This design was run with modified .lib files in place of the original ASAP7 PDK's. Gate delays, capacitances and power were changed (see the excerpt below), so these are not the results of the original ASAP7. The PDK's .lef, .gds and wire RC files are unchanged.

$ cat config.mk
export PLATFORM = asap7
export DESIGN_NAME = instr_encoder_loader
export DESIGN_NICKNAME = d
export VERILOG_FILES = /design/src/rtl/instr_encoder_loader.sv
export SDC_FILE = /design/constraint.sdc
export NUM_CORES = 1
export LEC_CHECK = 0
export BUFFER_PORTS_ARGS = -buffer_cell BUFx2_ASAP7_75t_R
export CORE_ASPECT_RATIO = 0.6
export CORE_MARGIN = 1
export CORE_UTILIZATION = 54
export CORNER = TC
export DETAILED_ROUTE_END_ITERATION = 10
export PLACE_DENSITY = 0.83
export SETUP_SLACK_MARGIN = 50.0
export SYNTH_ARGS = -nofsm -noshare
export SYNTH_HDL_FRONTEND = slang
export SYNTH_SLANG_ARGS = --single-unit
export TC_NLDM_LIB_FILES = /design/modified/asap7sc7p5t_AO_RVT_TT_nldm_211120.lib /design/modified/asap7sc7p5t_INVBUF_RVT_TT_nldm_220122.lib /design/modified/asap7sc7p5t_OA_RVT_TT_nldm_211120.lib /design/modified/asap7sc7p5t_SIMPLE_RVT_TT_nldm_211120.lib /design/modified/asap7sc7p5t_SEQ_RVT_TT_nldm_220123.lib
$ cat constraint.sdc
# times in ps, capacitances in fF
create_clock -name clk -period 530 [get_ports clk]
set_input_delay 26.5 -clock clk [delete_from_list [all_inputs] [get_ports clk]]
set_output_delay 26.5 -clock clk [all_outputs]
set_load 0.5 [all_outputs]
$ cat src/rtl/instr_encoder_loader.sv
// Assembles RV32I instruction words from symbolic fields and streams them
// into instruction memory through a valid/ready write port.
module instr_encoder_loader #(
  parameter int ADDR_W = 32,
  parameter logic [ADDR_W-1:0] RESET_BASE = '0
) (
  input  logic              clk,
  input  logic              rst_n,
  input  logic              i_start,
  input  logic [ADDR_W-1:0] i_base_addr,
  input  logic              i_in_valid,
  output logic              o_in_ready,
  input  logic              i_in_last,
  input  logic [2:0]        i_fmt,
  input  logic [3:0]        i_alu_op,
  input  logic [2:0]        i_f3,
  input  logic [4:0]        i_rd,
  input  logic [4:0]        i_rs1,
  input  logic [4:0]        i_rs2,
  input  logic [31:0]       i_imm,
  output logic              o_imem_we,
  input  logic              i_imem_ready,
  output logic [ADDR_W-1:0] o_imem_addr,
  output logic [31:0]       o_imem_wdata,
  output logic [15:0]       o_count,
  output logic              o_busy,
  output logic              o_done,
  output logic              o_err,
  output logic [15:0]       o_err_index
);

  typedef enum logic [1:0] {
    IDLE = 2'd0,
    RUN  = 2'd1,
    LAST = 2'd2
  } state_t;

  localparam logic [2:0] FMT_R      = 3'd0;
  localparam logic [2:0] FMT_IALU   = 3'd1;
  localparam logic [2:0] FMT_LOAD   = 3'd2;
  localparam logic [2:0] FMT_STORE  = 3'd3;
  localparam logic [2:0] FMT_BRANCH = 3'd4;
  localparam logic [2:0] FMT_JAL    = 3'd5;
  localparam logic [2:0] FMT_JALR   = 3'd6;
  localparam logic [2:0] FMT_U      = 3'd7;

  localparam logic [3:0] OP_SUB   = 4'b0100;
  localparam logic [3:0] OP_LUI   = 4'b1100;
  localparam logic [3:0] OP_AUIPC = 4'b1101;

  state_t            r_state;
  state_t            w_nextState;
  logic              r_we;
  logic [ADDR_W-1:0] r_addr;
  logic [31:0]       r_wdata;
  logic [15:0]       r_count;
  logic              r_done;
  logic              r_err;
  logic [15:0]       r_errIndex;

  logic              w_inReady;
  logic              w_doneNext;
  logic              w_accept;
  logic              w_retire;

  logic [2:0]        w_aluF3;
  logic [6:0]        w_aluF7;
  logic              w_aluOk;
  logic              w_isShift;
  logic              w_imm12Ok;
  logic              w_imm13Ok;
  logic              w_imm21Ok;
  logic [31:0]       w_word;
  logic              w_legal;

  // ALU op code to funct3/funct7; LUI, AUIPC and unused codes have no R/I form.
  always_comb begin
    w_aluF3   = 3'b000;
    w_aluF7   = 7'b0000000;
    w_aluOk   = 1'b1;
    w_isShift = 1'b0;
    case (i_alu_op)
      4'b0000: w_aluF3 = 3'b111;
      4'b0001: w_aluF3 = 3'b110;
      4'b0010: w_aluF3 = 3'b000;
      4'b0011: begin
        w_aluF3   = 3'b001;
        w_isShift = 1'b1;
      end
      4'b0100: begin
        w_aluF3 = 3'b000;
        w_aluF7 = 7'b0100000;
      end
      4'b0101: begin
        w_aluF3   = 3'b101;
        w_isShift = 1'b1;
      end
      4'b0110: w_aluF3 = 3'b011;
      4'b0111: w_aluF3 = 3'b100;
      4'b1000: w_aluF3 = 3'b010;
      4'b1001: begin
        w_aluF3   = 3'b101;
        w_aluF7   = 7'b0100000;
        w_isShift = 1'b1;
      end
      default: w_aluOk = 1'b0;
    endcase
  end

  assign w_imm12Ok = (&i_imm[31:11]) || (~|i_imm[31:11]);
  assign w_imm13Ok = (&i_imm[31:12]) || (~|i_imm[31:12]);
  assign w_imm21Ok = (&i_imm[31:20]) || (~|i_imm[31:20]);

  always_comb begin
    w_word  = 32'h0000_0000;
    w_legal = 1'b0;
    case (i_fmt)
      FMT_R: begin
        w_word  = {w_aluF7, i_rs2, i_rs1, w_aluF3, i_rd, 7'b0110011};
        w_legal = w_aluOk;
      end
      FMT_IALU: begin
        if (w_isShift) begin
          w_word  = {w_aluF7, i_imm[4:0], i_rs1, w_aluF3, i_rd, 7'b0010011};
          w_legal = w_aluOk && (~|i_imm[31:5]);
        end else begin
          w_word  = {i_imm[11:0], i_rs1, w_aluF3, i_rd, 7'b0010011};
          w_legal = w_aluOk && (i_alu_op != OP_SUB) && w_imm12Ok;
        end
      end
      FMT_LOAD: begin
        w_word  = {i_imm[11:0], i_rs1, i_f3, i_rd, 7'b0000011};
        w_legal = w_imm12Ok && (i_f3 != 3'b011) && (i_f3 != 3'b110) &&
                  (i_f3 != 3'b111);
      end
      FMT_STORE: begin
        w_word  = {i_imm[11:5], i_rs2, i_rs1, i_f3, i_imm[4:0], 7'b0100011};
        w_legal = w_imm12Ok && (i_f3 <= 3'b010);
      end
      FMT_BRANCH: begin
        w_word  = {i_imm[12], i_imm[10:5], i_rs2, i_rs1, i_f3, i_imm[4:1],
                   i_imm[11], 7'b1100011};
        w_legal = (i_f3 != 3'b010) && (i_f3 != 3'b011) && !i_imm[0] &&
                  w_imm13Ok;
      end
      FMT_JAL: begin
        w_word  = {i_imm[20], i_imm[10:1], i_imm[11], i_imm[19:12], i_rd,
                   7'b1101111};
        w_legal = !i_imm[0] && w_imm21Ok;
      end
      FMT_JALR: begin
        w_word  = {i_imm[11:0], i_rs1, 3'b000, i_rd, 7'b1100111};
        w_legal = w_imm12Ok;
      end
      FMT_U: begin
        w_word  = {i_imm[31:12], i_rd,
                   (i_alu_op == OP_AUIPC) ? 7'b0010111 : 7'b0110111};
        w_legal = (~|i_imm[11:0]) &&
                  ((i_alu_op == OP_LUI) || (i_alu_op == OP_AUIPC));
      end
      default: begin
        w_word  = 32'h0000_0000;
        w_legal = 1'b0;
      end
    endcase
  end

  always_ff @(posedge clk or negedge rst_n) begin
    if (!rst_n) begin
      r_state <= IDLE;
    end else begin
      r_state <= w_nextState;
    end
  end

  // LAST waits for any word still in the output register before signalling done.
  always_comb begin
    w_nextState = r_state;
    w_inReady   = 1'b0;
    w_doneNext  = 1'b0;
    case (r_state)
      IDLE: begin
        if (i_start) begin
          w_nextState = RUN;
        end
      end
      RUN: begin
        w_inReady = !r_we || i_imem_ready;
        if (w_inReady && i_in_valid && i_in_last) begin
          w_nextState = LAST;
        end
      end
      LAST: begin
        if (!r_we || i_imem_ready) begin
          w_doneNext  = 1'b1;
          w_nextState = IDLE;
        end
      end
      default: w_nextState = IDLE;
    endcase
  end

  assign w_accept = w_inReady && i_in_valid;
  assign w_retire = r_we && i_imem_ready;

  always_ff @(posedge clk or negedge rst_n) begin
    if (!rst_n) begin
      r_we       <= 1'b0;
      r_addr     <= RESET_BASE;
      r_wdata    <= 32'h0000_0000;
      r_count    <= 16'h0000;
      r_done     <= 1'b0;
      r_err      <= 1'b0;
      r_errIndex <= 16'h0000;
    end else begin
      r_done <= w_doneNext;
      if ((r_state == IDLE) && i_start) begin
        r_addr     <= {i_base_addr[ADDR_W-1:2], 2'b00};
        r_count    <= 16'h0000;
        r_err      <= 1'b0;
        r_errIndex <= 16'h0000;
      end else begin
        if (w_retire) begin
          r_addr <= r_addr + ADDR_W'(4);
          if (r_count != 16'hFFFF) begin
            r_count <= r_count + 16'h0001;
          end
        end
        if (w_accept && !w_legal) begin
          r_err <= 1'b1;
          if (!r_err) begin
            r_errIndex <= r_count;
          end
        end
      end
      // A new word may load in the same cycle the previous one retires.
      if (w_accept && w_legal) begin
        r_we    <= 1'b1;
        r_wdata <= w_word;
      end else if (w_retire) begin
        r_we <= 1'b0;
      end
    end
  end

  assign o_in_ready   = w_inReady;
  assign o_imem_we    = r_we;
  assign o_imem_addr  = r_addr;
  assign o_imem_wdata = r_wdata;
  assign o_count      = r_count;
  assign o_busy       = (r_state != IDLE);
  assign o_done       = r_done;
  assign o_err        = r_err;
  assign o_err_index  = r_errIndex;

endmodule

$ cat asap7_excerpts/config.mk
# Some lines of asap7/config.mk
# A value set with ?= is a default, which the design's own settings replace.
export DONT_USE_CELLS          = *x1p*_ASAP7* *xp*_ASAP7*
export DONT_USE_CELLS          += SDF* ICG*
export MIN_ROUTING_LAYER       ?= M2
export MIN_CLK_ROUTING_LAYER   ?= M4
export MAX_ROUTING_LAYER       ?= M7
$ cat asap7_excerpts/tech.lef
# Some lines of asap7/lef/asap7_tech_1x_201209.lef
LAYER M1
  TYPE ROUTING ;
  DIRECTION VERTICAL ;
  PITCH 0.036 ;
  WIDTH 0.018 ;
END M1
LAYER M2
  TYPE ROUTING ;
  DIRECTION HORIZONTAL ;
  WIDTH 0.018 ;
  PITCH 0.045 0.036 ;
END M2
LAYER M3
  TYPE ROUTING ;
  DIRECTION VERTICAL ;
  PITCH 0.036 ;
  WIDTH 0.018 ;
END M3
LAYER M4
  TYPE ROUTING ;
  DIRECTION HORIZONTAL ;
  PITCH 0.048 ;
  WIDTH 0.024 ;
END M4
LAYER M5
  TYPE ROUTING ;
  DIRECTION VERTICAL ;
  PITCH 0.048 ;
  WIDTH 0.024 ;
END M5
LAYER M6
  TYPE ROUTING ;
  DIRECTION HORIZONTAL ;
  PITCH 0.064 ;
  WIDTH 0.032 ;
END M6
LAYER M7
  TYPE ROUTING ;
  DIRECTION VERTICAL ;
  PITCH 0.064 ;
  WIDTH 0.032 ;
  TYPE ROUTING ;
  DIRECTION VERTICAL ;
END M7
# Some lines of asap7/lef/asap7sc7p5t_28_R_1x_220121a.lef
SITE asap7sc7p5t
  CLASS CORE ;
  SIZE 0.054 BY 0.270 ;
END asap7sc7p5t
$ cat asap7_excerpts/setRC.tcl
# Some lines of asap7/setRC.tcl
# Resistance in kohm and capacitance in fF, per um of wire. Final timing uses extracted values instead.
set_layer_rc -layer M2 -resistance 4.62311E-02 -capacitance 1.84542E-01
set_layer_rc -layer M3 -resistance 3.63251E-02 -capacitance 1.53955E-01
set_layer_rc -layer M4 -resistance 2.03083E-02 -capacitance 1.89434E-01
set_layer_rc -layer M5 -resistance 1.93005E-02 -capacitance 1.71593E-01
set_layer_rc -layer M6 -resistance 1.18619E-02 -capacitance 1.76146E-01
set_layer_rc -layer M7 -resistance 1.25311E-02 -capacitance 1.47030E-01
set_wire_rc -signal -resistance 3.23151E-02 -capacitance 1.73323E-01
set_wire_rc -clock -resistance 5.13971E-02 -capacitance 1.44549E-01
$ cat asap7_excerpts/modified/cells.lib
/* modified .lib: these are not the original PDK's values */
/* An excerpt, not the whole library; the values are the modified ones that the flow read. Cells:
   for some kinds of gate, the type with the most total area after synthesis (run 1). Some cells of
   the worst setup path after layout (run 1) are included. Some of that path's arcs have their delay
   table, with only the index points near the path's slews and loads. Of an arc's conditions, only
   those that set its delay on the path are kept. Further tables are examples, with their first few
   index points only. All files have the units and conditions of the first. Other cells, attributes
   and tables are omitted. */
/* /design/modified/asap7sc7p5t_AO_RVT_TT_nldm_211120.lib (modified) */
library (asap7sc7p5t_AO_RVT_TT_nldm_211120) {
  delay_model : table_lookup;
  capacitive_load_unit (1,ff);
  leakage_power_unit : "1pW";
  time_unit : "1ps";
  voltage_unit : "1V";
  nom_voltage : 0.7;
  lu_table_template (delay_template_7x7_x1) {
    variable_1 : input_net_transition;
    variable_2 : total_output_net_capacitance;
  }
  power_lut_template (power_template_7x7_x1) {
    variable_1 : input_transition_time;
    variable_2 : total_output_net_capacitance;
  }
  cell (AO21x1_ASAP7_75t_R) {
    area : 0.08748;
    leakage_power () {
      value : 67.9465;
    }
    pin (Y) {
      direction : output;
      function : "(A1 * A2) + (B)";
      max_capacitance : 46.08;
      timing () {
        related_pin : "A2";
        timing_sense : positive_unate;
        timing_type : combinational;
        cell_fall (delay_template_7x7_x1) {
          index_1 ("10, 20");
          index_2 ("0.72, 1.44");
          values ( \
            "16.4599, 18.9062", \
            "18.9043, 21.3438" \
          );
        }
      }
      internal_power () {
        related_pin : "B";
        when : "(!A1 * !A2)";
        rise_power (power_template_7x7_x1) {
          index_1 ("5, 10");
          index_2 ("0.72, 1.44, 2.88");
          values ( \
            "0.0879326, 0.0914596, 0.0943472", \
            "0.0843134, 0.0876412, 0.0906349" \
          );
        }
      }
    }
    pin (A1) {
      direction : input;
      capacitance : 0.500422;
    }
    pin (A2) {
      direction : input;
      capacitance : 0.513018;
    }
    pin (B) {
      direction : input;
      capacitance : 0.513663;
    }
  }
}
/* /design/modified/asap7sc7p5t_INVBUF_RVT_TT_nldm_220122.lib (modified) */
library (asap7sc7p5t_INVBUF_RVT_TT_nldm_211120) {
  lu_table_template (delay_template_7x7_x1) {
    variable_1 : input_net_transition;
    variable_2 : total_output_net_capacitance;
  }
  cell (BUFx2_ASAP7_75t_R) {
    area : 0.0729;
    leakage_power () {
      value : 57.2989;
    }
    pin (Y) {
      direction : output;
      function : "A";
      max_capacitance : 92.16;
      timing () {
        related_pin : "A";
        timing_sense : positive_unate;
        timing_type : combinational;
        cell_rise (delay_template_7x7_x1) {
          index_1 ("5, 10");
          index_2 ("1.44, 2.88, 5.76");
          values ( \
            "14.2255, 17.0106, 22.0294", \
            "15.7187, 18.4453, 23.5561" \
          );
        }
      }
    }
    pin (A) {
      direction : input;
      capacitance : 0.609078;
    }
  }
  cell (INVx1_ASAP7_75t_R) {
    area : 0.04374;
    leakage_power () {
      value : 29.6721;
    }
    pin (Y) {
      direction : output;
      function : "!A";
      max_capacitance : 46.08;
      timing () {
        related_pin : "A";
        timing_sense : negative_unate;
        timing_type : combinational;
        cell_rise (delay_template_7x7_x1) {
          index_1 ("5, 10, 20");
          index_2 ("0.72, 1.44");
          values ( \
            "6.83808, 9.74284", \
            "8.61237, 11.4997", \
            "11.4773, 15.1159" \
          );
        }
      }
    }
    pin (A) {
      direction : input;
      capacitance : 0.68812;
    }
  }
}
/* /design/modified/asap7sc7p5t_OA_RVT_TT_nldm_211120.lib (modified) */
library (asap7sc7p5t_OA_RVT_TT_nldm_211120) {
  lu_table_template (delay_template_7x7_x1) {
    variable_1 : input_net_transition;
    variable_2 : total_output_net_capacitance;
  }
  power_lut_template (power_template_7x7_x1) {
    variable_1 : input_transition_time;
    variable_2 : total_output_net_capacitance;
  }
  cell (OA211x2_ASAP7_75t_R) {
    area : 0.11664;
    leakage_power () {
      value : 115.666;
    }
    pin (Y) {
      direction : output;
      function : "(A1 * B * C) + (A2 * B * C)";
      max_capacitance : 92.16;
      timing () {
        related_pin : "A1";
        timing_sense : positive_unate;
        timing_type : combinational;
        cell_rise (delay_template_7x7_x1) {
          index_1 ("5, 10");
          index_2 ("1.44, 2.88");
          values ( \
            "20.8394, 24.1558", \
            "21.9555, 25.2762" \
          );
        }
      }
      internal_power () {
        related_pin : "C";
        when : "(!A1 * A2 * B)";
        rise_power (power_template_7x7_x1) {
          index_1 ("5, 10, 20");
          index_2 ("1.44, 2.88");
          values ( \
            "0.25908, 0.26759", \
            "0.256367, 0.265069", \
            "0.254434, 0.262469" \
          );
        }
      }
    }
    pin (A1) {
      direction : input;
      capacitance : 0.571068;
    }
    pin (A2) {
      direction : input;
      capacitance : 0.604782;
    }
    pin (B) {
      direction : input;
      capacitance : 0.46076;
    }
    pin (C) {
      direction : input;
      capacitance : 0.473211;
    }
  }
}
/* /design/modified/asap7sc7p5t_SIMPLE_RVT_TT_nldm_211120.lib (modified) */
library (asap7sc7p5t_SIMPLE_RVT_TT_nldm_211120) {
  lu_table_template (delay_template_7x7_x1) {
    variable_1 : input_net_transition;
    variable_2 : total_output_net_capacitance;
  }
  cell (AND2x2_ASAP7_75t_R) {
    area : 0.08748;
    leakage_power () {
      value : 62.9101;
    }
    pin (Y) {
      direction : output;
      function : "(A * B)";
      max_capacitance : 92.16;
      timing () {
        related_pin : "A";
        timing_sense : positive_unate;
        timing_type : combinational;
        cell_rise (delay_template_7x7_x1) {
          index_1 ("5, 10");
          index_2 ("1.44, 2.88");
          values ( \
            "18.6405, 22.0778", \
            "19.8025, 23.2294" \
          );
        }
      }
    }
    pin (A) {
      direction : input;
      capacitance : 0.492993;
    }
    pin (B) {
      direction : input;
      capacitance : 0.536848;
    }
  }
  cell (NAND2x1_ASAP7_75t_R) {
    area : 0.08748;
    leakage_power () {
      value : 45.6178;
    }
    pin (Y) {
      direction : output;
      function : "(!A) + (!B)";
      max_capacitance : 46.08;
      timing () {
        related_pin : "A";
        timing_sense : negative_unate;
        timing_type : combinational;
        cell_rise (delay_template_7x7_x1) {
          index_1 ("5, 10");
          index_2 ("0.72, 1.44");
          values ( \
            "8.61299, 11.0733", \
            "10.0368, 12.5778" \
          );
        }
      }
    }
    pin (A) {
      direction : input;
      capacitance : 0.940674;
    }
    pin (B) {
      direction : input;
      capacitance : 0.940814;
    }
  }
  cell (NOR2x1_ASAP7_75t_R) {
    area : 0.08748;
    leakage_power () {
      value : 64.009;
    }
    pin (Y) {
      direction : output;
      function : "(!A * !B)";
      max_capacitance : 46.08;
      timing () {
        related_pin : "A";
        timing_sense : negative_unate;
        timing_type : combinational;
        cell_rise (delay_template_7x7_x1) {
          index_1 ("5, 10, 20");
          index_2 ("0.72, 1.44");
          values ( \
            "10.7305, 13.9744", \
            "12.469, 15.7384", \
            "15.2291, 18.8672" \
          );
        }
      }
    }
    pin (A) {
      direction : input;
      capacitance : 0.941278;
    }
    pin (B) {
      direction : input;
      capacitance : 0.956149;
    }
  }
  cell (OR2x2_ASAP7_75t_R) {
    area : 0.08748;
    leakage_power () {
      value : 106.632;
    }
    pin (Y) {
      direction : output;
      function : "(A) + (B)";
      max_capacitance : 92.16;
    }
    pin (A) {
      direction : input;
      capacitance : 0.613128;
    }
    pin (B) {
      direction : input;
      capacitance : 0.630124;
    }
  }
  cell (OR4x2_ASAP7_75t_R) {
    area : 0.11664;
    pin (Y) {
      direction : output;
      function : "(A) + (B) + (C) + (D)";
      max_capacitance : 92.16;
      timing () {
        related_pin : "D";
        timing_sense : positive_unate;
        timing_type : combinational;
        cell_fall (delay_template_7x7_x1) {
          index_1 ("40, 80");
          index_2 ("5.76, 11.52");
          values ( \
            "70.2043, 83.4277", \
            "76.5921, 89.8013" \
          );
        }
      }
    }
    pin (A) {
      direction : input;
      capacitance : 0.719045;
    }
    pin (B) {
      direction : input;
      capacitance : 0.667408;
    }
    pin (C) {
      direction : input;
      capacitance : 0.663472;
    }
    pin (D) {
      direction : input;
      capacitance : 0.684543;
    }
  }
  cell (TIEHIx1_ASAP7_75t_R) {
    area : 0.04374;
    leakage_power () {
      value : 0.385807;
    }
    pin (H) {
      direction : output;
      function : "1";
    }
  }
  cell (XNOR2x1_ASAP7_75t_R) {
    area : 0.17496;
    pin (Y) {
      direction : output;
      function : "(A * B) + (!A * !B)";
      max_capacitance : 46.08;
      timing () {
        related_pin : "B";
        timing_sense : positive_unate;
        timing_type : combinational;
        when : "A";
        cell_fall (delay_template_7x7_x1) {
          index_1 ("10, 20, 40, 80");
          index_2 ("0.72, 1.44");
          values ( \
            "20.3267, 22.8926", \
            "24.0578, 26.6278", \
            "30.2055, 32.823", \
            "38.7021, 41.4104" \
          );
        }
      }
    }
    pin (A) {
      direction : input;
      capacitance : 1.82347;
    }
    pin (B) {
      direction : input;
      capacitance : 1.81962;
    }
  }
  cell (XNOR2x2_ASAP7_75t_R) {
    area : 0.16038;
    leakage_power () {
      value : 132.461;
    }
    pin (Y) {
      direction : output;
      function : "(A * B) + (!A * !B)";
      max_capacitance : 92.16;
    }
    pin (A) {
      direction : input;
      capacitance : 1.16719;
    }
    pin (B) {
      direction : input;
      capacitance : 1.12842;
    }
  }
}
/* /design/modified/asap7sc7p5t_SEQ_RVT_TT_nldm_220123.lib (modified) */
library (asap7sc7p5t_SEQ_RVT_TT_nldm_220123) {
  lu_table_template (delay_template_7x7) {
    variable_1 : input_net_transition;
    variable_2 : total_output_net_capacitance;
  }
  power_lut_template (passive_power_template_7x1) {
    variable_1 : input_transition_time;
  }
  cell (DFFASRHQNx1_ASAP7_75t_R) {
    area : 0.37908;
    leakage_power () {
      value : 115.422;
    }
    pin (QN) {
      direction : output;
      function : "IQN";
      max_capacitance : 46.08;
      timing () {
        related_pin : "CLK";
        timing_sense : non_unate;
        timing_type : rising_edge;
        cell_fall (delay_template_7x7) {
          index_1 ("20, 40, 80");
          index_2 ("1.44, 2.88, 5.76");
          values ( \
            "45.5162, 52.0605, 61.7311", \
            "49.595, 56.1412, 65.8148", \
            "55.5121, 62.0602, 71.7364" \
          );
        }
      }
    }
    pin (CLK) {
      direction : input;
      capacitance : 0.564737;
      internal_power () {
        when : "(!D * !RESETN * !SETN * !QN)";
        rise_power (passive_power_template_7x1) {
          index_1 ("5, 10, 20");
          values ( \
            "0.304396, 0.301083, 0.29552" \
          );
        }
      }
    }
    pin (D) {
      direction : input;
      capacitance : 0.685248;
    }
    pin (RESETN) {
      direction : input;
      capacitance : 0.902544;
    }
    pin (SETN) {
      direction : input;
      capacitance : 1.31693;
    }
    ff (IQN,IQNN) {
      clear : "!SETN";
      clocked_on : "CLK";
      next_state : "!D";
      preset : "!RESETN";
    }
  }
}
Results with the modified .lib:
* Word level (Yosys, flattened, before mapping)
Cells that the tools add are included.
Operators by class: reductions and logical operators 55, magnitude comparators 1, add/sub/neg operators 2, eq/ne operators 30, muxes and demuxes 28
Operators by type and width (number):
- case mux 32 bit (8 select lines) | 1
- 2-to-1 mux 16 bit | 6
- 2-to-1 mux 32 bit | 3
- adder 32 x 3 -> 32 bit, second input constant | 1
- OR reduction 27 bit | 1
- OR reduction 12 bit | 2
- case mux 3 bit (7 select lines) | 1
- AND reduction 21 bit | 1
- OR reduction 21 bit | 1
- AND reduction 20 bit | 1
- OR reduction 20 bit | 1
- logical AND 1 bit | 19
- adder 16 x 1 -> 16 bit, second input constant | 1
- == test 4 x 3 -> 1 bit, second input constant | 4
- == test 4 bit, second input constant | 4
- != test 16 bit, second input constant | 1
- == test 3 bit, second input constant | 4
- 2-to-1 mux 6 bit | 2
- AND reduction 12 bit | 1
- 2-to-1 mux 1 bit | 10
- nonzero test 2 bit | 5
- OR reduction 10 bit | 1
- == test 4 x 2 -> 1 bit, second input constant | 2
- zero test 1 bit | 8
- 22 further kinds | 35
Word-level totals: input port bits 95, output and inout bits 101, logic and storage cells 124, register bits after elaboration 101

* Depth between registers and ports, before layout
Gate-level depths: netlist (run 1).
depth in word-level cells 11, mapped depth 9, depth with buffers taken out 7

* Least setup slack after synthesis (run 1)
Ideal clock, no wire load.
kind register to register, start point register r_addr[6] (netlist: o_imem_addr[6]), end point register r_addr[24] (netlist: o_imem_addr[24]), data required time 524.1 ps, arrival 391.6 ps, stages on the path, launching flop included 8, path buffers 0, slack 132.5 ps, clock period less this slack 397.5 ps, setup time 5.9 ps, cells stage by stage DFFASRHQNx1 -> OR4x1 -> OR5x1 -> OR4x1 -> OR4x2 -> OR4x1 -> XNOR2x1 -> AO21x1
On the way: cells in the longest elaborated chain, start to end 3
Ends and longest elaborated chain:
- start, declared | line 54 | logic [ADDR_W-1:0] r_addr;
- start signal, assigned | line 218 | r_addr <= {i_base_addr[ADDR_W-1:2], 2'b00};
- start signal, assigned | line 224 | r_addr <= r_addr + ADDR_W'(4);
- adder 32 x 3 -> 32 bit | line 224
- 2-to-1 mux 32 bit | line 223 | if (w_retire) begin
- 2-to-1 mux 32 bit | line 217 | if ((r_state == IDLE) && i_start) begin
Every way passes these cells. The select of a mux whose other input is x is not followed. A chain may end at the register's enable or synchronous reset.

* Final worst setup path (run 1)
Ends and elaborated chain as after synthesis.

* Use of the excerpt's cells after synthesis (run 1)
Instances and area:
- DFFASRHQNx1 | number 98, area of all instances 37.150 sq um
- AO21x1 | number 86, area of all instances 7.523 sq um
- OA211x2 | number 50, area of all instances 5.832 sq um
- INVx1 | number 115, area of all instances 5.030 sq um
- AND2x2 | number 40, area of all instances 3.499 sq um
- OR2x2 | number 37, area of all instances 3.237 sq um
- XNOR2x2 | number 19, area of all instances 3.047 sq um
- BUFx2 | number 41, area of all instances 2.989 sq um
- NAND2x1 | number 18, area of all instances 1.575 sq um
- NOR2x1 | number 13, area of all instances 1.137 sq um
- XNOR2x1 | number 3, area of all instances 0.525 sq um
- OR4x2 | number 1, area of all instances 0.117 sq um
- TIEHIx1 | number 1, area of all instances 0.044 sq um
- types not in the excerpt (20) | number 191, area of all instances 20.441 sq um
- all cells | number 713, area of all instances 92.146 sq um

* Worst setup path after layout (run 1), arc by arc
With extracted wires. A load is pins plus wire; the timer also models wire resistance, so a delay can differ from the table's value at that load.
Start of the path: kind register to register, clock arrival at the launching flip-flop 56.7 ps
Arcs:
- DFFASRHQNx1 | timing arc CLK->QN, edge in and out rise->fall, wire delay to the input 0.0 ps, input transition 27.0 ps, load 3.67 fF, arc delay 56.1 ps
- OR4x1 | timing arc C->Y, edge in and out fall->fall, wire delay to the input 0.2 ps, input transition 32.0 ps, load 2.54 fF, arc delay 55.3 ps
- OR5x1 | timing arc D->Y, edge in and out fall->fall, wire delay to the input 0.4 ps, input transition 30.2 ps, load 2.73 fF, arc delay 66.6 ps
- OR4x1 | timing arc D->Y, edge in and out fall->fall, wire delay to the input 0.2 ps, input transition 34.2 ps, load 5.07 fF, arc delay 66.7 ps
- OR4x2 | timing arc D->Y, edge in and out fall->fall, wire delay to the input 0.6 ps, input transition 51.5 ps, load 7.00 fF, arc delay 74.3 ps
- OR4x1 | timing arc D->Y, edge in and out fall->fall, wire delay to the input 0.9 ps, input transition 42.6 ps, load 1.98 fF, arc delay 54.7 ps
- XNOR2x1 | timing arc B->Y, edge in and out fall->fall, wire delay to the input 0.1 ps, input transition 25.8 ps, load 0.69 fF, arc delay 25.7 ps
- AO21x1 | timing arc A2->Y, edge in and out fall->fall, wire delay to the input 0.1 ps, input transition 13.2 ps, load 0.78 fF, arc delay 17.4 ps
At the end point: arrival 476.1 ps, data required time 582.7 ps, slack 106.6 ps

Results with the modified .lib:
==> results of run 1 <==
## stage by stage
stage                     utilization, %  instances
final                               70.3       1118
after floorplan                        -        811
after CTS                           69.8       1113
after global placement              65.6       1041
after detailed placement            65.6       1041
after global routing                70.3       1118
## timing repair
action,CTS,global route
hold buffers,56,4
endpoints found under the hold margin,43,25
setup buffers,0,0
## cells by family after synthesis
kind of cell | after synthesis | synth area share [%]
simple gates | 211 | 21.1
compound gates | 223 | 25.8
xor+xnor | 23 | 4.05
other cells | 2 | 0.0949
buf+inv | 156 | 8.70
flops | 98 | 40.3
## power by group through the flow
stage,clock network [mW],logic (mW),registers (mW)
2_1_floorplan,0,0.292,0.378
3_3_place_gp,0,0.415,0.384
3_5_place_dp,0,0.419,0.386
4_1_cts,0.180,0.427,0.380
5_1_grt,0.186,0.451,0.385
6_report,0.179,0.430,0.380
## cells in the final DEF, fill, tap and decap left out, drive strengths merged, types with 2 or more instances in the layout
master and count:
AOI21 17, OA21 14, OA211 50, AO222 3, AO22 5, INV 117
NAND3 2, AO21 86, CKINVDC 3, OR5 7, OR4 26, TIELO 2
OR2 37, TIEHI 98, BUF 269, OAI21 36, XNOR2 22, DFFASRHQN 98
AND4 7, AO32 8, AND2 40, AND3 31, OR3 28, NAND2 18
NOR2 13
## area by class of cell
cell class | count | area [um2]
multi-input combinational | 457 | 46.9
clock buffer | 11 | 1.79
inverter | 115 | 5.03
timing repair buffer | 258 | 19.3
tap | 74 | 2.16
sequential | 98 | 37.1
clock inverter | 5 | 1.15
tie | 100 | 4.37
fill | 899 | 49.9
## registers in the layout, indices dropped and copies added, names as in the netlist
| register | flops |
|---|---|
| o_count | 16 |
| o_done | 1 |
| o_err | 1 |
| o_err_index | 16 |
| o_imem_addr | 30 |
| o_imem_wdata | 31 |
| o_imem_we | 1 |
| r_state | 2 |
## critical path: cells and delay by family, from the launching register on
family / cells / cell delay [ps]
simple gates: 5 / 318
flops: 1 / 56
compound gates: 1 / 17
xor+xnor: 1 / 26
## path summary, 6_finish.rpt
check / cells after the start / slack, ps / end / startpoint
max: 7 / 107 / o_imem_addr[24] / o_imem_addr[6]
min: 3 / 2 / o_err_index[11] / rst_n
max reg2reg: 7 / 107 / o_imem_addr[24] / o_imem_addr[6]
min reg2reg: 1 / 47 / o_err_index[2] / o_count[2]
max in group asynchronous: 3 / 479 / o_err_index[15] / rst_n
min in group clk: 3 / 2 / o_imem_wdata[10] / i_imm[3]
## layer usage
metal	up-vias	routed length (um)	track usage [%]
M1	2991	-	-
M2	4333	879	31.6
M3	805	996	21.8
M4	131	432	5.96
M5	2	109	3.62
M6	0	0	0
M7	-	0	0
==> out/metrics.yaml, run 1 <==
pre_cts_slack_ps: 114
ctsHtreeMaxLevel: 3
core_area_um2: 168
drt_iter0_markers: 250
pin_count: 196
worst-endpoint-arrival_ps: 476
io_buffers: 191
total_count_of_max_transition_violations_in_the_final_report: 0
floorplan.initialDensity_pct: 54.9
maxSlewHeadroom_pct: 43.3
total_power_mw: 0.989
result_of_the_run: "finished clean"
max_freq_mhz: 2360
time_the_worst_path_needs_with_i_o_delays_and_setup_ps: 423
avgViaCountPerCell: 7.39
min-delay-path-class: "input port to async pin"
switching_share_pct: 35.6
dp.final_hpwl_um: 1780
timing.critical_path.slowest_stage_cell: "OR4x2"
grt_util_all_layers_pct: 12.7
cts_made_buffers: 9
globalRouteOverflowTotal: 0
vias: 8262
areaGrowthSynthToFinish_pct: 27.9
cp_cell_sequence: "OR4x1 -> OR5x1 -> OR4x1 -> OR4x2 -> OR4x1 -> XNOR2x1 -> AO21x1"
die_y_um: 12.1
clock_sinks: 98
worst-setup-path-type: "flop to flop"
clkLatencyLatePin_ps: 58
core.rowCount: 37
vdd.ir_drop.worst_uv: 3460
clk_path_buf_depth: 2
synth_async_sr_flop_share_pct: 100
post_route_cells_drive_above_1_share_pct: 42.2
routedWlPerCell_um: 2.16
cellPowerDensity_nw_per_um2: 8390
worst_slew_pin_slew_ps: 181
yosys.cell_count.top_type: "INVx1"
setup_viol: 0
required_ps: 583
period_share_pct: 79.9
worst_clock_skew_ps: 5.17
ys_dominant_reg_cell: "DFFASRHQNx1"
finalSetupTns_ps: 0
internal_power_component_mw: 0.637
finalNetCount: 1134
synth.distinct_cells: 33
synthCells: 713
yosysSeqAreaShare_pct: 40.3
path_clk_slew_ps: 30
power_frac_seq_pct: 38.4
synth.largest_area_cell: "DFFASRHQNx1"
die-width_um: 18.9
cp-start-kind: "flop"
grt_pass1_wl_um: 3740
pwr-share-comb_pct: 43.5
cts_resized: 0
critPathMaxFanout: 7
yosys-top-cells-area: "DFFASRHQNx1 (40%), AO21x1 (8.2%), OA211x2 (6.3%)"
finalInstanceArea_um2: 118
dpl-instance-area_um2: 110
postRouteWirelength_um: 2420
floorplan.die_area_um2: 229
timing.hold.ws_ps: 1.59
finalWorstSetupSlack_ps: 107
gpl.final_weighted_congestion: 0.586
diodes: 0
critPathMaxStageDelay_ps: 74
ys_seq_elements: 98
clock_tree.root_cell: "BUFx4"
first_pass_iters: 4
critical_path.endpoint_type: "flop"
post_synth_instance_area_um2: 92.1
largest_net_degree_at_the_start_of_global_routing: 69
static_leakage_nw: 45.7
grt_pass1_vias: 7407
tritoncts: "built"
share_of_the_synthesized_area_in_the_top_cell_type_pct: 40.3
report.final.hold_viol_count: 0
yosys_warnings: 1
post_synth.cell_area_avg_um2: 0.129
cp_common_cell: "OR4x1"
setup_repair_after_global_routing_missed_its_margin: "false"
antenna_left: 0
drc: 0
max_cap_violations: 0
power_switching_mw: 0.352
post_synth_most_frequent_cells: "INVx1 (115), DFFASRHQNx1 (98), AO21x1 (86)"
clk_network_pwr_share_pct: 18.1
Power figures use the tool's default switching activity.
==> run 2: changes to the inputs <==
--- a/config.mk
+++ b/config.mk
@@ -5,13 +5,14 @@
 export SDC_FILE = /design/constraint.sdc
 export NUM_CORES = 1
 export LEC_CHECK = 0
+export ABC_AREA = 1
 export BUFFER_PORTS_ARGS = -buffer_cell BUFx2_ASAP7_75t_R
 export CORE_ASPECT_RATIO = 0.6
 export CORE_MARGIN = 1
-export CORE_UTILIZATION = 54
+export CORE_UTILIZATION = 55
 export CORNER = TC
 export DETAILED_ROUTE_END_ITERATION = 10
-export PLACE_DENSITY = 0.83
+export PLACE_DENSITY = 0.84
 export SETUP_SLACK_MARGIN = 50.0
 export SYNTH_ARGS = -nofsm -noshare
 export SYNTH_HDL_FRONTEND = slang
==> constraint.sdc (replaced) <==
# times in ps, capacitances in fF
create_clock -name clk -period 445 [get_ports clk]
set_input_delay 22.25 -clock clk [delete_from_list [all_inputs] [get_ports clk]]
set_output_delay 22.25 -clock clk [all_outputs]
set_load 0.5 [all_outputs]
Results with the modified .lib:
==> run 2 against run 1 <==
  * Final cell count increased by 9.0%
  * Core utilization increased by 0.074 points
  * Synthesized cell count increased by 11%
  * Maximum frequency increased by 16%
  * Clock-buffer cell count unchanged
==> out/metrics.yaml, run 2 <==
result_of_the_run: "finished clean"
largest_reg_flops: 31
yosysSeqAreaShare_pct: 36.9
clkLatencyLatePin_ps: 59
first_pass_iters: 4
filler_cell_count: 962
synth.largest_area_cell: "DFFASRHQNx1"
clock_sinks: 98
min-delay-path-class: "input port to flop"
diodes: 0
ys_dominant_reg_cell: "DFFASRHQNx1"
clock_tree.root_cell: "BUFx4"
cp_common_cell: "INVx2"
yosys.cell_count.top_type: "INVx1"
drt_iter0_markers: 164
yosys_warnings: 1
vdd.ir_drop.worst_uv: 3800
max_cap_violations: 0
synthCells: 791
cts_resized: 0
finalInstanceArea_um2: 126
areaGrowthSynthToFinish_pct: 24.9
static_leakage_nw: 44.9
avgViaCountPerCell: 6.78
post_synth_instance_area_um2: 101
finalNetCount: 1233
grt_util_all_layers_pct: 11.8
maxSlewHeadroom_pct: 46.6
antenna_left: 0
ys_seq_elements: 98
pin_count: 196
gpl.final_weighted_congestion: 0.593
finalSetupTns_ps: 0
synth.distinct_cells: 41
dpl-instance-area_um2: 119
critical_path.endpoint_type: "flop"
post-cts-setup-buffer-count: 0
clk_path_buf_depth: 2
die-width_um: 19.5
core_area_um2: 179
max_freq_mhz: 2730
vias: 8259
grt_pass1_vias: 7614
register_to_register_setup_slack_ps: 79
core.rowCount: 38
die_y_um: 12.5
post_route_cells_drive_above_1_share_pct: 34.7
setup_viol: 0
cp_cell_sequence: "NAND2x2 -> INVx2 -> NAND2x1 -> AND2x2 -> AOI21x1 -> INVx2 -> OAI21x1 -> NOR2x2"
most-common-layout-cells: "BUFx2 (264), INVx1 (145), NAND2x1 (116), DFFASRHQNx1 (98), TIEHIx1 (98)"
globalRouteOverflowTotal: 0
most_common_cell_after_layout_fill_and_taps_aside: "BUFx2"
critPathMaxStageDelay_ps: 66
floorplan.initialDensity_pct: 56.3
setup_repair_after_global_routing_missed_its_margin: "false"
synth_async_sr_flop_share_pct: 100
io_buffers: 191
cellPowerDensity_nw_per_um2: 10100
required_ps: 488
total_power_mw: 1.27
tritoncts: "built"
worst_slew_pin_slew_ps: 171
path_clk_slew_ps: 28
cp-start-kind: "flop"
floorplan.die_area_um2: 243
share_of_the_synthesized_area_in_the_top_cell_type_pct: 36.9
worst_clock_skew_ps: 6.33
grt_pass1_wl_um: 3740
postRouteWirelength_um: 2350
timing.critical_path.slowest_stage_cell: "AOI21x1"
routedWlPerCell_um: 1.93
report.final.hold_viol_count: 0
ctsHtreeMaxLevel: 3
post_synth_most_frequent_cells: "INVx1 (145), NAND2x1 (116), DFFASRHQNx1 (98)"
cts_made_buffers: 9
dpl.cell_count: 1129
period_share_pct: 82.3
drc: 0
post_synth.cell_area_avg_um2: 0.127
final_cells: 1219
time_the_worst_path_needs_with_i_o_delays_and_setup_ps: 366
dp.final_hpwl_um: 1840
total_count_of_max_transition_violations_in_the_final_report: 0
worst-endpoint-arrival_ps: 409
yosys-top-cells-area: "DFFASRHQNx1 (37%), NAND2x1 (10%), INVx1 (6.3%)"
worst-setup-path-type: "flop to flop"
largest_net_degree_at_the_start_of_global_routing: 54
critPathMaxFanout: 22
[run 2: worst paths after layout]
path	startpoint	to	depth (start not counted)
worst max-delay path	r_state[0]	o_count[4]	8
worst min-delay path	i_imm[13]	o_imem_wdata[13]	4
worst max register to register	r_state[0]	o_count[4]	8
worst min register to register	o_err_index[10]	o_err_index[10]	1
max in group asynchronous	rst_n	o_imem_wdata[25]	4
min in group asynchronous	rst_n	o_imem_addr[31]	3
[run 2: per-stage QoR]
stage          util, %  hold WS, ps  setup slack [ps]
3_5_place_dp      66.3         42.1              87.2
3_3_place_gp      66.3         41.0              89.2
2_1_floorplan        -         7.01               185
6_report          70.3         2.26              78.9
5_1_grt           70.3       0.0322              63.0
4_1_cts           70.1      0.00291              83.2
[run 2: final cells by class]
class / count / area (um2) / area share [%]
clock inverter: 5 / 0.671 / 0.533
sequential: 98 / 37.1 / 29.5
tie: 100 / 4.37 / 3.48
timing repair buffer: 271 / 20.0 / 15.9
multi-input combinational: 499 / 53.1 / 42.2
tap: 76 / 2.22 / 1.76
clock buffer: 11 / 1.15 / 0.915
inverter: 159 / 7.22 / 5.73
[run 2: routing by layer]
| metal | track usage (%) | vias up | wire (um) |
|---|---|---|---|
| M4 | 5.67 | 110 | 387 |
| M6 | 0 | 0 | 0 |
| M2 | 28.0 | 4300 | 837 |
| M7 | 0 | - | 0 |
| M1 | - | 3152 | - |
| M5 | 2.60 | 0 | 79 |
| M3 | 22.0 | 697 | 1050 |
[run 2: what timing repair did]
item                       CTS  global route
hold endpoints to repair    85             9
setup endpoints to repair    0             0
hold buffers                69             5
[run 2: where the power goes]
part           internal [mW]  total, mW  switching, mW
Sequential             0.408      0.497         0.0890
Combinational          0.293      0.607          0.314
Clock                 0.0567      0.162          0.106
Total                  0.757       1.27          0.509
[run 2: logic make-up after synthesis]
kind of cell,share of synthesized area (%)
and+or+nand+nor,27.9
AOI/OAI and AO/OA,24.6
buffers and inverters,10.4
DFF,36.9
other,0.0868
xor gates and xnor gates,0.159
[run 2: worst max-delay path, delay by kind of cell (launching register included)]
family          cells  cell delay, ps
simple gates        4             145
buf+inv             2              61
flops               1              55
compound gates      2              83
==> run 3: changes to the inputs <==
--- a/config.mk
+++ b/config.mk
@@ -5,14 +5,14 @@
 export SDC_FILE = /design/constraint.sdc
 export NUM_CORES = 1
 export LEC_CHECK = 0
-export ABC_AREA = 1
+export ABC_AREA = 0
 export BUFFER_PORTS_ARGS = -buffer_cell BUFx2_ASAP7_75t_R
 export CORE_ASPECT_RATIO = 0.6
 export CORE_MARGIN = 1
-export CORE_UTILIZATION = 55
+export CORE_UTILIZATION = 49
 export CORNER = TC
 export DETAILED_ROUTE_END_ITERATION = 10
-export PLACE_DENSITY = 0.84
+export PLACE_DENSITY = 0.8
 export SETUP_SLACK_MARGIN = 50.0
 export SYNTH_ARGS = -nofsm -noshare
 export SYNTH_HDL_FRONTEND = slang
==> constraint.sdc (replaced) <==
# times in ps, capacitances in fF
create_clock -name clk -period 330 [get_ports clk]
set_input_delay 16.5 -clock clk [delete_from_list [all_inputs] [get_ports clk]]
set_output_delay 16.5 -clock clk [all_outputs]
set_load 0.5 [all_outputs]
Results with the modified .lib:
==> run 3 against run 2 <==
  * Total power up 29%
  * Register-to-register slack got worse by 110 ps
  * Largest power group unchanged
  * Die area increased by 2.3%
  * Routed wire length is 9.8% higher
  * The run now ends with setup timing unresolved
  * Critical path depth decreased by 1
  * Global-route usage is 0.68 points higher
  * Clock power rose by 54%
  * Worst hold slack improved by 0.10 ps
  * Sequential share of layout area fell by 0.47 points
  * Clock skew about the same
  * Combinational power increased by 30%
==> out/metrics.yaml, run 3 (same netlist as run 1, synthesis figures left out) <==
filler_cell_count: 953
routedWlPerCell_um: 2.07
critical_path.endpoint_type: "flop"
final_cells: 1246
floorplan.initialDensity_pct: 49.6
report.final.hold_viol_count: 0
post_route_cells_drive_above_1_share_pct: 48.7
grt_pass1_wl_um: 4000
max_cap_violations: 0
diodes: 0
cp_common_cell: "OR4x1"
areaGrowthSynthToFinish_pct: 38.8
maxSlewHeadroom_pct: 46.3
path_clk_slew_ps: 33
most_common_cell_after_layout_fill_and_taps_aside: "BUFx2"
postRouteWirelength_um: 2580
first_pass_iters: 4
max_freq_mhz: 2740
cellPowerDensity_nw_per_um2: 12700
clock_sinks: 98
power_switching_mw: 0.603
grt_util_all_layers_pct: 12.5
internal_power_component_mw: 1.02
clk_network_pwr_share_pct: 15.4
worst-path-buf-inv: 0
critPathMaxStageDelay_ps: 63
io_buffers: 191
finalWorstSetupSlack_ps: -35.3
cts_made_buffers: 9
min-delay-path-class: "input port to flop"
required_ps: 385
setup_viol: 11
worst_slew_pin_slew_ps: 172
result_of_the_run: "complete, but fails checks"
die_y_um: 12.6
total_count_of_max_transition_violations_in_the_final_report: 0
largest_net_degree_at_the_start_of_global_routing: 64
layout.area.seq_um2: 37.1
static_leakage_nw: 52.6
clock_tree.root_cell: "BUFx4"
time_the_worst_path_needs_with_i_o_delays_and_setup_ps: 365
avgViaCountPerCell: 7.04
gpl.final_weighted_congestion: 0.576
period_share_pct: 111
timing.critical_path.max_delay_family: "simple AND/OR/NAND/NOR gates"
most-common-layout-cells: "BUFx2 (303), INVx1 (115), DFFASRHQNx1 (98), TIEHIx1 (98), AO21x1 (86)"
drt_iter0_markers: 245
pwr-share-comb_pct: 48.6
largest_reg_flops: 31
worst-endpoint-arrival_ps: 420
die-width_um: 19.7
power_frac_seq_pct: 36.0
vias: 8768
pre_cts_slack_ps: -31.8
timing.critical_path.slowest_stage_cell: "OR4x2"
globalRouteOverflowTotal: 0
clkLatencyLatePin_ps: 60
floorplan.die_area_um2: 249
total_power_mw: 1.63
worst-setup-path-type: "flop to flop"
cp_cell_sequence: "OR4x1 -> OR5x1 -> OR4x1 -> OR4x2 -> OR4x1 -> XNOR2x1 -> AO21x1"
finalNetCount: 1258
critPathMaxFanout: 5
antenna_left: 0
vdd.ir_drop.worst_uv: 5630
worst_clock_skew_ps: 6.31
setup_repair_after_global_routing_missed_its_margin: "true"
core_area_um2: 186
failing_checks: "setup timing"
switching_share_pct: 37.1
grt_pass1_vias: 7942
dp.final_hpwl_um: 1920
pin_count: 196
cp-start-kind: "flop"
core.rowCount: 39
ctsHtreeMaxLevel: 3
dpl.cell_count: 1095
clk_path_buf_depth: 2
multiInputGateArea_um2: 47.0
tritoncts: "built"
drc: 0
-- run 3: changes by cell type in the layout (fill, tap and decap cells not counted), moves of 37 or more --
cell | before | now
BUFx2 | 264 | 303
BUFx3 | 5 | 72
NAND2x1 | 116 | 18
NOR2x1 | 51 | 11
OA211x2 | 1 | 50
OR2x2 | 0 | 37
-- run 3: worst paths after layout --
kind                                         end  slack [ps]  cells after the start      startpoint
min in group asynchronous        o_err_index[11]           6                      5           rst_n
worst min register to register   o_err_index[14]          47                      2     o_count[14]
worst max-delay path             o_imem_addr[24]         -35                      7  o_imem_addr[7]
worst max register to register   o_imem_addr[24]         -35                      7  o_imem_addr[7]
max in group asynchronous        o_imem_wdata[7]         247                      5           rst_n
worst min-delay path            o_imem_wdata[11]           2                      4         i_rd[4]
-- run 3: power groups by stage --
stage | Clock (mW) | Sequential, mW | Combinational, mW
final | 0.250 | 0.586 | 0.791
after global placement | 0 | 0.595 | 0.743
after global routing | 0.263 | 0.592 | 0.829
after floorplan | 0 | 0.606 | 0.469
after CTS | 0.251 | 0.584 | 0.783
after detailed placement | 0 | 0.596 | 0.750
-- run 3: per-stage QoR --
stage | area, um2 | setup TNS, ps | util [%] | hold WS [ps]
2_1_floorplan | 96.5 | -381 | - | 1.26
3_3_place_gp | 115 | -191 | 61.8 | 37.7
3_5_place_dp | 115 | -213 | 61.8 | 38.0
4_1_cts | 127 | -216 | 68.1 | 0.0577
5_1_grt | 128 | -293 | 68.8 | 0.131
6_report | 128 | -208 | 68.8 | 2.36
-- run 3: area by class of cell --
class | count | share of cell area, %
Sequential cell | 98 | 29.0
Tap cell | 78 | 1.78
Clock inverter | 7 | 1.31
Tie cell | 100 | 3.42
Timing Repair Buffer | 382 | 23.0
Clock buffer | 9 | 0.718
Inverter | 115 | 3.93
Multi-Input combinational cell | 457 | 36.8
-- run 3: worst min-delay path: stages --
cell    delay (ps)
BUFx2           13
AND2x2          17
AO21x1          14
AO21x1          15
-- run 3: layer usage --
metal | vias up | wire, um | part of all wire (%) | track usage, %
M7 | - | 0 | 0 | 0
M6 | 0 | 0 | 0 | 0
M5 | 0 | 84 | 3.3 | 2.91
M4 | 128 | 478 | 18 | 6.06
M3 | 839 | 1090 | 42 | 21.5
M2 | 4560 | 935 | 36 | 31.8
M1 | 3241 | - | - | -
-- run 3: what timing repair did --
action	in CTS	in global routing
setup buffers	15	7
pin swaps	23	23
hold buffers	106	7
resized for setup	3	3
hold endpoints to repair	87	7
setup endpoints to repair	29	37
